### src/rtl/ppu_pkg.sv
// ppu_pkg: shared PPU fetch-path state encoding and next-PC mux selects
package ppu_pkg;
   typedef enum logic [1:0] {
      BOOT  = 2'd0,
      RUN   = 2'd1,
      STALL = 2'd2,
      DSLOT = 2'd3
   } state_t;
   localparam logic [1:0] NPC_SEQ  = 2'd0;
   localparam logic [1:0] NPC_TGT  = 2'd1;
   localparam logic [1:0] NPC_HOLD = 2'd2;
endpackage

### src/rtl/sat_counter.sv
// sat_counter: saturating up-counter with async reset and sync clear
module sat_counter #(
   parameter int CNT_W = 16
) (
   input  logic             clk,
   input  logic             reset,
   input  logic             clear,
   input  logic             en,
   output logic [CNT_W-1:0] count
);
   // count enabled cycles, sticking at all-ones
   always_ff @(posedge clk or posedge reset)
      if (reset) count <= '0;
      else if (clear) count <= '0;
      else if (en && count != '1) count <= count + 1'b1;
endmodule

### src/rtl/pc_seq_ctrl.sv
// pc_seq_ctrl: PC front/back sequencing FSM (boot hold, stalls, delayed branches); PC_SEQ_CTRL_PERF_EN adds counters
module pc_seq_ctrl
   import ppu_pkg::*;
#(
   parameter int BOOT_CYCLES = 2,
   parameter int CNT_W       = 16
) (
   input  logic             clk,
   input  logic             reset,
   input  logic             stall,
   input  logic             br_taken,
   input  logic             br_nullify,
   output logic             pc_le,
   output logic [1:0]       npc_sel,
   output logic             ifid_le,
   output logic             ifid_nullify,
   output logic             busy_boot,
   output logic [CNT_W-1:0] stall_cnt,
   output logic [CNT_W-1:0] br_cnt
);
   localparam int BOOT_LAST = (BOOT_CYCLES < 2) ? 0 : BOOT_CYCLES - 1;
   localparam int BW = $clog2(BOOT_LAST + 2);
   localparam logic [BW-1:0] BOOT_END = BW'(BOOT_LAST);
   state_t state, nxt;
   logic [BW-1:0] boot_cnt;
   logic nflag, accept;
   // state, boot counter and delay-slot nullify flag
   always_ff @(posedge clk or posedge reset)
      if (reset) begin
         state    <= BOOT;
         boot_cnt <= '0;
         nflag    <= 1'b0;
      end else begin
         state <= nxt;
         if (state == BOOT) boot_cnt <= boot_cnt + 1'b1;
         if (accept) nflag <= br_nullify;
      end
   // next state and output decode; STALL with stall low behaves exactly as RUN
   always_comb begin
      nxt          = state;
      pc_le        = 1'b0;
      npc_sel      = NPC_HOLD;
      ifid_le      = 1'b0;
      ifid_nullify = 1'b0;
      busy_boot    = 1'b0;
      accept       = 1'b0;
      case (state)
         BOOT: begin
            ifid_nullify = 1'b1;
            busy_boot    = 1'b1;
            if (boot_cnt == BOOT_END) nxt = RUN;
         end
         RUN, STALL: begin
            if (stall) nxt = STALL;
            else begin
               pc_le   = 1'b1;
               ifid_le = 1'b1;
               accept  = br_taken;
               npc_sel = br_taken ? NPC_TGT : NPC_SEQ;
               nxt     = br_taken ? DSLOT : RUN;
            end
         end
         DSLOT: begin
            ifid_nullify = nflag;
            if (!stall) begin
               pc_le   = 1'b1;
               ifid_le = 1'b1;
               npc_sel = NPC_SEQ;
               nxt     = RUN;
            end
         end
      endcase
   end
`ifdef PC_SEQ_CTRL_PERF_EN
   sat_counter #(.CNT_W(CNT_W)) u_stall_cnt (
      .clk   (clk),
      .reset (reset),
      .clear (1'b0),
      .en    (state != BOOT && !pc_le),
      .count (stall_cnt)
   );
   sat_counter #(.CNT_W(CNT_W)) u_br_cnt (
      .clk   (clk),
      .reset (reset),
      .clear (1'b0),
      .en    (accept),
      .count (br_cnt)
   );
`else
   assign stall_cnt = '0;
   assign br_cnt    = '0;
`endif
endmodule

### config.mk
export PLATFORM = asap7
export DESIGN_NAME = pc_seq_ctrl
export DESIGN_NICKNAME = d
export VERILOG_FILES = /design/src/rtl/ppu_pkg.sv /design/src/rtl/sat_counter.sv /design/src/rtl/pc_seq_ctrl.sv
export SDC_FILE = /design/constraint.sdc
export NUM_CORES = 1
export LEC_CHECK = 0
export BUFFER_PORTS_ARGS = -buffer_cell BUFx4_ASAP7_75t_R
export CAP_MARGIN = 20
export CORE_UTILIZATION = 37
export CORNER = BC
export CTS_CLUSTER_DIAMETER = 15
export DETAILED_ROUTE_END_ITERATION = 8
export PLACE_DENSITY = 0.76
export SYNTH_ARGS = -nofsm -noshare
export SYNTH_HDL_FRONTEND = slang
export SYNTH_HIERARCHICAL = 1
export SYNTH_MINIMUM_KEEP_SIZE = 0
export SYNTH_SLANG_ARGS = --single-unit
### constraint.sdc
# times in ps, capacitances in fF
create_clock -name clk -period 130 [get_ports clk]
set_clock_uncertainty 10 [all_clocks]
set_input_delay 13 -clock clk [delete_from_list [all_inputs] [get_ports clk]]
set_output_delay 13 -clock clk [all_outputs]
set_load 1 [all_outputs]
# [Word-level counts from Yosys, hierarchy flattened]
# Index checks and enable logic that the tools add are counted.
# Widths: inputs -> output; s select.
[totals] reg_bits=5 word_cells=29
[op_classes] addsub=1 eq_ne=6 muxes=15 reduce_logical=4
[ops] operator="$mux 2" n=6
[ops] operator="$mux 1" n=6
[ops] operator="$pmux 2 s3" n=1
[ops] operator="$eq 2x1->1 const B" n=2
[ops] operator="$eq 2x2->1 const B" n=2
[ops] operator="$pmux 2 s2" n=1
[ops] operator="$reduce_or 3->1" n=1
[ops] operator="$add 2x1->2 const B" n=1
[ops] operator="$logic_not 2->1" n=1
[ops] operator="$ne 2x1->1 const B" n=1
[ops] operator="$ne 2x2->1 const B" n=1
[ops] operator="$pmux 1 s2" n=1
[ops] operator="$reduce_and 2->1" n=1
[ops] operator="$reduce_or 2->1" n=1

# [Depth between registers and ports, before layout]
# Gate-level depths: netlist (run 1).
[logic_depth] word_depth=3 mapped_depth=5

# [Least setup slack after synthesis (run 1)]
# OpenSTA, ideal clock, no wires.
[synth_timing] path_kind="reg2reg" from="register state[1]" to="register nflag" setup_time_ps=5.2 t_arrival_ps=117.6 path_slack_ps=-2.8 stages_incl_launch_ff=5 synth_period_minus_slack_ps=132.8 cell_sequence="DFFASRHQNx1 BUFx6f XNOR2x1 OR4x1 OA21x2"
[synth_via] elab_chain_len=3 word_cells_on_any_way=4 cone_classes="2 x eq/ne; 1 x mux; 1 x reduce/logical"
[synth_rtl] element="from (decl)" line="pc_seq_ctrl.sv:24" rtl="state_t state, nxt;"
[synth_rtl] element="from (signal assigned)" line="pc_seq_ctrl.sv:34" rtl="state <= nxt;"
[synth_rtl] element="$eq 2x1->1 / $eq 2x2->1 (equally long branches)" line="pc_seq_ctrl.sv:47" rtl="case (state)"
[synth_rtl] element="$reduce_or 2->1 *" line="pc_seq_ctrl.sv:47"
[synth_rtl] element="$mux 1 *" line="pc_seq_ctrl.sv:47"
[synth_rtl] element="to (signal assigned)" line="pc_seq_ctrl.sv:36" rtl="if (accept) nflag <= br_nullify;"
[synth_rtl] element="to (decl)" line="pc_seq_ctrl.sv:26" rtl="logic nflag, accept;"
# Mark *: on every way between the ends. The rest lies on a longest branch, timed or not.
# A chain may end at the register's enable or synchronous reset.

# [Final worst setup path (run 1)]
[layout_timing] from="register state[0]" to="output port ifid_nullify"
[layout_via] elab_chain_len=2 word_cells_on_any_way=3 cone_classes="1 x eq/ne; 1 x mux; 1 x reduce/logical"
[layout_rtl] element="$eq 2x2->1 / $logic_not 2->1 (equally long branches)" line="pc_seq_ctrl.sv:47"
[layout_rtl] element="$pmux 1 s2 *" line="pc_seq_ctrl.sv:47"
[layout_rtl] element="to (decl)" line="pc_seq_ctrl.sv:16" rtl="output logic ifid_nullify,"
# Marked as above.

==> flow_summary.yaml, run 1 <==
die:
  fp-row-count: 16
  die_h_um: 6.46
  die_x_um: 6.46
  core_area_sq_um: 19.1
  io_pins: 43
  initial_core_util_pct: 38.5
  dieArea_sq_um: 41.7
detailed_routing:
  drtAntennaViolNets: 0
  wl_per_cell_um: 1.08
  drt-vias-per-instance: 3.95
  wl_m2_um: 33
  drt-initial-drc-count: 1
  drc: 0
  drt_pass1_iterations: 2
  dr_wl_m3_um: 63
  via_count: 494
  wl_m4_um: 22
  routed_wl_um: 135
global_route:
  grt_remaining_overflow: 0
  grt_pass1_vias: 528
  grt_max_degree: 8
  grt_usage_pct: 4.09
  grt_pass1_wl_um: 215
timing:
  setup_viol: 11
  max_slew_margin_pct: 90.3
  rsz0062_at_grt: "yes"
  max_freq_mhz: 6070
  tightest_slew_ps: 31.1
  maxSlewViolCount: 0
  finalCritPeriodShare_pct: 127
  finalCriticalPeriod_ps: 165
  finalHoldViolCount: 0
  finalWorstSetupSlack_ps: -34.8
synth:
  syn_avg_cell_area_sq_um: 0.107
  synth_top_area_share_pct: 33.7
  yosysWarnings: 32
  synth_flop_cell: "DFFASRHQNx1"
  async_reset_ff_share_pct: 100
  ys_seq_area_share_pct: 25.7
  synthDistinctLibCells: 21
  yosys-top-cells-area: "BUFx2 34%, DFFASRHQNx1 26%, OA21x2 5.5%"
  synth_seq_cells: 5
  netlist_area_sq_um: 7.36
  synth_cells: 69
  synth_top_area_cell: "BUFx2"
place:
  io_buffers: 10
  hpwl_um: 104
  dp_slack_ps: -17.2
  gp_congestion: 0.474
clock_tree:
  clock_sinks: 5
  cts_tree: "built"
  clock_latency_ps: 27
  clk_pin_slew_ps: 10
  clockBufferDepth: 2
  cts_root_buf: "BUFx2"
  h-tree-depth: 1
  cts_buffers: 3
status:
  violations: "negative setup slack"
  status: "finished with violations"
critical_path:
  worstPathRequired_ps: 107
  cp-start-kind: "register"
  cp_data_arrival_time_ps: 142
  endpoint_kind: "output port"
  crit_type: "reg2out"
  critPathMaxFanout: 7
power_and_ir_drop:
  p_leak_nw: 5.32
  powerDensity_nw_per_um2: 57500
  vdd_drop_max_mv: 14.1
finish:
  drive_gt1_share_pct: 40.9
  antennaDiodeCount: 0
  nNetsFinal: 99
  area_growth_pct: 38.2
  utilization_pct: 53.2
hold_path:
  hp-class: "in2reg"
run:
  maxCapViolCount: 0
==> power breakdown <==
part           switching [mW]  internal, mW  total, mW
clock network          0.0262        0.0819      0.108
registers              0.0188         0.101      0.120
logic                   0.138         0.219      0.357
==> final timing paths <==
path	from	to	slack [ps]	cells past startpoint
setup / recovery	state[0]$_DFFE_PP0P_	ifid_nullify	-35	6
hold / removal	stall	state[1]$_DFFE_PP0P_	3	2
setup reg to reg	state[0]$_DFFE_PP0P_	boot_cnt[0]$_DFFE_PP0P_	-21	6
hold reg to reg	boot_cnt[1]$_DFFE_PP0P_	boot_cnt[1]$_DFFE_PP0P_	30	1
max in group asynchronous	reset	state[0]$_DFFE_PP0P_	90	4
min in group asynchronous	reset	boot_cnt[0]$_DFFE_PP0P_	9	4
==> layout by cell type, fill, tap and decap left out, drive strengths merged <==
cell type / n
AND3: 1
XNOR2: 3
NOR3: 1
OR4: 1
AND2: 1
TIEHI: 5
OAI21: 1
INV: 8
AO21: 1
OA21: 4
NAND2: 2
TIELO: 32
BUF: 26
DFFASRHQN: 5
OR3: 2
==> synth_stat cells (all sizes together) (2+ instances only) <==
cell and count:
XNOR2 3, OA21 4, OR3 2, INV 8
DFFASRHQN 5, NAND2 2, BUF 37
==> per-stage QoR <==
step / area (sq um) / hold WS (ps) / setup TNS, ps / total power, mW / instances
6_report: 10.2 / 2.67 / -252 / 0.586 / 125
5_1_grt: 10.2 / 1.80 / -290 / 0.606 / 125
4_1_cts: 9.91 / 1.83 / -222 / 0.565 / 123
3_5_place_dp: 8.35 / 17.5 / -95.5 / 0.371 / 112
3_3_place_gp: 8.35 / 17.5 / -88.3 / 0.368 / 112
2_1_floorplan: 8.89 / 0.793 / -0.506 / 0.339 / 104
==> worst max-delay path, stage by stage, from the launching register on <==
cell and delay, ps:
DFFASRHQNx1 42, BUFx6f 18, BUFx6f 13, NAND2x2 9
BUFx6f 14, NAND2x2 6, BUFx6f 11
==> registers in the layout (all words and copies together), names as in the netlist <==
name and cells:
nflag 1, boot_cnt 2, state 2
==> area by class of cell <==
type,count,area (sq um)
repair buffers,22,2.64
multi-input cells,17,2.26
fillers,106,8.95
well taps,32,0.933
inverters,8,0.379
clock buffers,4,0.452
flip-flops and latches,5,1.90
tie cells,37,1.62
==> repair_timing <==
item / in CTS / in global routing
pin swaps: 7 / 4
setup endpoints to repair: 9 / 11
endpoints found under the hold margin: 5 / 0
hold buffers: 2 / 0
resized for setup: 12 / 4
setup buffers: 5 / 3
==> kinds of logic after synthesis <==
logic type             synth area share [%]
AND/OR/NAND/NOR                        13.9
flip-flops                             25.7
AO/OA/AOI/OAI                          8.32
buffers and inverters                  44.0
other                                  1.19
XOR/XNOR                               6.93
==> per-layer routing <==
layer,track usage (%),vias up,part of all wire [%]
M7,0,-,0
M6,0,0,0
M5,3.38,0,13
M4,4.10,25,16
M3,7.04,56,47
M2,6.15,236,24
M1,-,177,-
(Power assumes the default switching activity.)
==> run 2, diff against run 1 <==
--- a/config.mk
+++ b/config.mk
@@ -12,6 +12,7 @@
 export CTS_CLUSTER_DIAMETER = 15
 export DETAILED_ROUTE_END_ITERATION = 8
 export PLACE_DENSITY = 0.76
+export SKIP_CTS_REPAIR_TIMING = 1
 export SYNTH_ARGS = -nofsm -noshare
 export SYNTH_HDL_FRONTEND = slang
 export SYNTH_HIERARCHICAL = 1
==> run 2 against run 1 <==
The run still ends with negative setup slack unresolved; first-iteration DRC count rose to 5.0 times the previous value; maximum frequency decreased by 4.5%; utilization fell by 3.0 points; hold slack about the same; setup slack worse by 7.8 ps.
==> flow_summary.yaml, run 2 (synthesis gave the netlist of run 1 again) <==
detailed_routing:
  wl_per_cell_um: 0.984
  drtAntennaViolNets: 0
  drt-vias-per-instance: 3.92
  drt_pass1_iterations: 2
  via_count: 478
  drt-initial-drc-count: 5
  drc: 0
  routed_wl_um: 120
clock_tree:
  clk_pin_slew_ps: 10
  clock_sinks: 5
  clockBufferDepth: 2
  cts_root_buf: "BUFx2"
  h-tree-depth: 1
  cts_buffers: 3
  cts_tree: "built"
  clock_latency_ps: 27
timing:
  finalWorstSetupSlack_ps: -42.7
  maxSlewViolCount: 0
  finalCriticalPeriod_ps: 173
  rsz0062_at_grt: "yes"
  finalCritPeriodShare_pct: 133
  finalHoldViolCount: 0
  setup_viol: 10
  max_slew_margin_pct: 87.6
  tightest_slew_ps: 39.8
  max_freq_mhz: 5790
finish:
  fill_cells: 116
  regArea_sq_um: 1.90
  multi_input_area_sq_um: 2.26
  layout.cells.most_common_list: "32 x TIELOx1, 7 x INVx1"
  nNetsFinal: 96
  utilization_pct: 50.2
  drive_gt1_share_pct: 37.8
  final_common_cell: "TIELOx1"
  area_growth_pct: 30.3
  top_regs: "boot_cnt x2, state x2, nflag x1"
  antennaDiodeCount: 0
power_and_ir_drop:
  seqPwrFrac_pct: 23.8
  total_power_mw: 0.528
  p_comb_share_pct: 55.8
  cell_internal_pwr_mw: 0.359
  p_sw_mw: 0.169
  p_leak_nw: 4.77
  vdd_drop_max_mv: 13.4
  power_switching_share_pct: 32.0
  powerDensity_nw_per_um2: 55100
  p_clk_share_pct: 20.4
critical_path:
  cp-start-kind: "register"
  cp_data_arrival_time_ps: 150
  crit_type: "reg2out"
  worstPathRequired_ps: 107
  endpoint_kind: "output port"
  critPathMaxFanout: 4
  r2r_cells: 4
die:
  fp-row-count: 16
  dieArea_sq_um: 41.7
  die_h_um: 6.46
  initial_core_util_pct: 38.5
  die_x_um: 6.46
  core_area_sq_um: 19.1
  io_pins: 43
global_route:
  m2_usage_pct: 5.24
  grt_max_degree: 8
  grt_pass1_wl_um: 173
  grt_usage_pct: 3.32
  use_m3_pct: 4.59
  grt_pass1_vias: 472
  grt_remaining_overflow: 0
  grt-busiest-layer: "M2"
  grt_use_m4_pct: 3.90
place:
  hpwl_um: 104
  gp_congestion: 0.474
  dp_slack_ps: -17.2
  io_buffers: 10
run:
  maxCapViolCount: 0
status:
  violations: "negative setup slack"
  status: "finished with violations"
hold_path:
  hold_path_depth: 2
  hp-class: "in2reg"
-- run 2: routing by layer --
metal	vias up	share of wire [%]	wire length (um)
M3	55	43	52
M5	0	14	17
M7	-	0	0
M4	25	18	22
M6	0	0	0
M2	227	23	28
M1	171	-	-
-- run 2: final timing paths --
check	end	slack, ps	start
max	ifid_le	-43	state[1]$_DFFE_PP0P_
min in group asynchronous	boot_cnt[0]$_DFFE_PP0P_	9	reset
max reg2reg	nflag$_DFFE_PP0P_	-22	state[1]$_DFFE_PP0P_
min	state[1]$_DFFE_PP0P_	3	stall
min reg2reg	boot_cnt[1]$_DFFE_PP0P_	30	boot_cnt[1]$_DFFE_PP0P_
max in group asynchronous	state[0]$_DFFE_PP0P_	90	reset
-- run 2: cell type report --
class | count | share of cell area (%)
multi-input cells | 17 | 23.6
repair buffers | 19 | 21.6
flip-flops and latches | 5 | 19.8
tie cells | 37 | 16.9
well taps | 32 | 9.73
clock buffers | 4 | 4.71
inverters | 8 | 3.80
-- run 2: critical path, stage by stage (launching register included) --
cell	delay, ps
DFFASRHQNx1	54
BUFx3	23
AO21x1	19
INVx1	12
BUFx4f	14
-- run 2: power groups by stage --
stage	Sequential (mW)	Combinational, mW	Clock (mW)
after detailed placement	0.129	0.242	0
after CTS	0.128	0.243	0.109
after global routing	0.127	0.308	0.112
after global placement	0.128	0.240	0
final	0.126	0.295	0.108
after floorplan	0.120	0.219	0
-- run 2: through the flow --
stage / instances / cell area [sq um] / hold WS [ps] / setup TNS [ps]
floorplan: 104 / 8.89 / 0.793 / -0.506
global placement: 112 / 8.35 / 17.5 / -88.3
detailed placement: 112 / 8.35 / 17.5 / -95.5
CTS: 116 / 8.81 / -15.4 / -275
global route: 122 / 9.59 / 1.37 / -312
finish: 122 / 9.59 / 2.63 / -273
==> run 3, diff against run 2 <==
--- a/config.mk
+++ b/config.mk
@@ -7,11 +7,11 @@
 export LEC_CHECK = 0
 export BUFFER_PORTS_ARGS = -buffer_cell BUFx4_ASAP7_75t_R
 export CAP_MARGIN = 20
-export CORE_UTILIZATION = 37
+export CORE_UTILIZATION = 41
 export CORNER = BC
 export CTS_CLUSTER_DIAMETER = 15
 export DETAILED_ROUTE_END_ITERATION = 8
-export PLACE_DENSITY = 0.76
+export PLACE_DENSITY = 0.8
 export SKIP_CTS_REPAIR_TIMING = 1
 export SYNTH_ARGS = -nofsm -noshare
 export SYNTH_HDL_FRONTEND = slang
==> constraint.sdc (replaced) <==
# times in ps, capacitances in fF
create_clock -name clk -period 190 [get_ports clk]
set_clock_uncertainty 10 [all_clocks]
set_input_delay 19 -clock clk [delete_from_list [all_inputs] [get_ports clk]]
set_output_delay 19 -clock clk [all_outputs]
set_load 1 [all_outputs]
==> run 3 against run 2 <==
The run now ends clean; cell count down 6.6%; clock power down 60%; non-clock buffer count down 6; die area down 6.8%; total power down 46%; hold slack about the same; utilization up 0.064 points; routed wire length down 3.3%; setup slack better by 54 ps; cell area down 12%; sequential power down 29%; sequential cell count unchanged.
==> flow_summary.yaml, run 3 (synthesis gave the netlist of run 1 again) <==
clock_tree:
  clock_latency_ps: 26
  h-tree-depth: 1
  cts_tree: "built"
  cts_buffers: 3
  clockBufferDepth: 2
  clock_sinks: 5
  cts_root_buf: "BUFx2"
  clk_pin_slew_ps: 9
critical_path:
  crit_slowest_cell: "DFFASRHQNx1"
  r2r_end: "boot_cnt[1]$_DFFE_PP0P_"
  critPathMaxStageDelay_ps: 53
  crit_type: "reg2out"
  critPathBufInv: 3
  cp_data_arrival_time_ps: 150
  path_delay_family: "flip-flops"
  critPathMaxFanout: 5
  cp-start-kind: "register"
  endpoint_kind: "output port"
  r2r_cells: 5
  r2r-start: "state[1]$_DFFE_PP0P_"
  worstPathCellList: "BUFx3 > AO21x1 > INVx1 > BUFx4"
  rrSetupSlack_ps: 38
  worstPathRequired_ps: 161
global_route:
  grt_max_degree: 7
  grt_usage_pct: 4.14
  grt_remaining_overflow: 0
  grt_pass1_wl_um: 185
  grt_pass1_vias: 463
finish:
  nNetsFinal: 90
  antennaDiodeCount: 0
  final_common_cell: "TIELOx1"
  layout.cells.most_common_list: "32 x TIELOx1, 10 x BUFx4, 7 x INVx1"
  utilization_pct: 50.2
  final_area_sq_um: 8.46
  drive_gt1_share_pct: 32.1
  area_growth_pct: 14.8
  top_regs: "boot_cnt x2, state x2, nflag x1"
  fill_cells: 115
timing:
  setup_viol: 0
  final.setup.tns_ps: 0
  max_slew_margin_pct: 88.4
  rsz0062_at_grt: "no"
  finalHoldViolCount: 0
  finalCriticalPeriod_ps: 179
  max_freq_mhz: 5600
  maxSlewViolCount: 0
  finalCritPeriodShare_pct: 94.0
  tightest_slew_ps: 37.2
die:
  initial_core_util_pct: 43.7
  dieArea_sq_um: 38.9
  fp-row-count: 15
  core_area_sq_um: 16.8
  die_x_um: 6.24
  io_pins: 43
  die_h_um: 6.24
place:
  hpwl_um: 109
  gp_congestion: 0.475
  place_area_sq_um: 8.09
  io_buffers: 10
detailed_routing:
  drc: 0
  wl_per_cell_um: 1.02
  drt-vias-per-instance: 3.84
  via_count: 438
  drtAntennaViolNets: 0
  drt-initial-drc-count: 0
  drt_pass1_iterations: 1
  routed_wl_um: 116
run:
  maxCapViolCount: 0
status:
  status: "finished, final reports clean"
power_and_ir_drop:
  vdd_drop_max_mv: 7.15
  p_leak_nw: 3.57
  powerDensity_nw_per_um2: 33800
hold_path:
  hp-class: "in2async"
## run 3: worst max path at each step
| stage | start | to | slack [ps] | cells past startpoint |
|---|---|---|---|---|
| floorplan | state[0]$_DFFE_PP0P_ | npc_sel[0] | 54 | 4 |
| global placement | state[1]$_DFFE_PP0P_ | pc_le | 42 | 4 |
| detailed placement | state[1]$_DFFE_PP0P_ | boot_cnt[1]$_DFFE_PP0P_ | 41 | 5 |
| CTS | state[1]$_DFFE_PP0P_ | ifid_le | 11 | 4 |
| global route | state[1]$_DFFE_PP0P_ | pc_le | 7 | 4 |
| finish | state[1]$_DFFE_PP0P_ | pc_le | 11 | 4 |
## run 3: through the flow
| step | std cells | power [mW] | setup slack (ps) | hold slack, ps |
|---|---|---|---|---|
| floorplan | 104 | 0.232 | 54.4 | 6.79 |
| global placement | 109 | 0.240 | 41.9 | 23.6 |
| detailed placement | 109 | 0.243 | 40.6 | 23.6 |
| CTS | 113 | 0.286 | 11.3 | -8.86 |
| global route | 114 | 0.298 | 6.50 | 3.15 |
| finish | 114 | 0.286 | 11.3 | 2.62 |
## run 3: worst min-delay path, stage by stage
cell,delay (ps)
BUFx2,10
BUFx4,17
INVx1,14
## run 3: report_power, final
| group | switching [mW] | total (mW) | internal, mW | leakage [nW] |
|---|---|---|---|---|
| combinational | 0.0644 | 0.153 | 0.0890 | 2.79 |
| clock | 0.0160 | 0.0436 | 0.0275 | 0.174 |
| sequential | 0.0193 | 0.0889 | 0.0696 | 0.605 |
| total | 0.0997 | 0.286 | 0.186 | 3.57 |
## run 3: routing by layer
metal / share of wire [%] / wire length [um] / up-vias / track usage, %
M1: - / - / 161 / -
M2: 23 / 27 / 206 / 6.34
M3: 38 / 44 / 49 / 5.93
M4: 22 / 26 / 22 / 3.71
M5: 16 / 18 / 0 / 5.34
M6: 0 / 0 / 0 / 0
M7: 0 / 0 / - / 0
## run 3: cell type report
class / instances / area, sq um / area share, %
Clock buffer: 4 / 0.292 / 3.45
Timing Repair Buffer: 13 / 1.27 / 15.0
Multi-Input combinational cell: 17 / 2.14 / 25.3
Tie cell: 37 / 1.62 / 19.1
Sequential cell: 5 / 1.90 / 22.4
Tap cell: 30 / 0.875 / 10.3
Inverter: 8 / 0.365 / 4.31
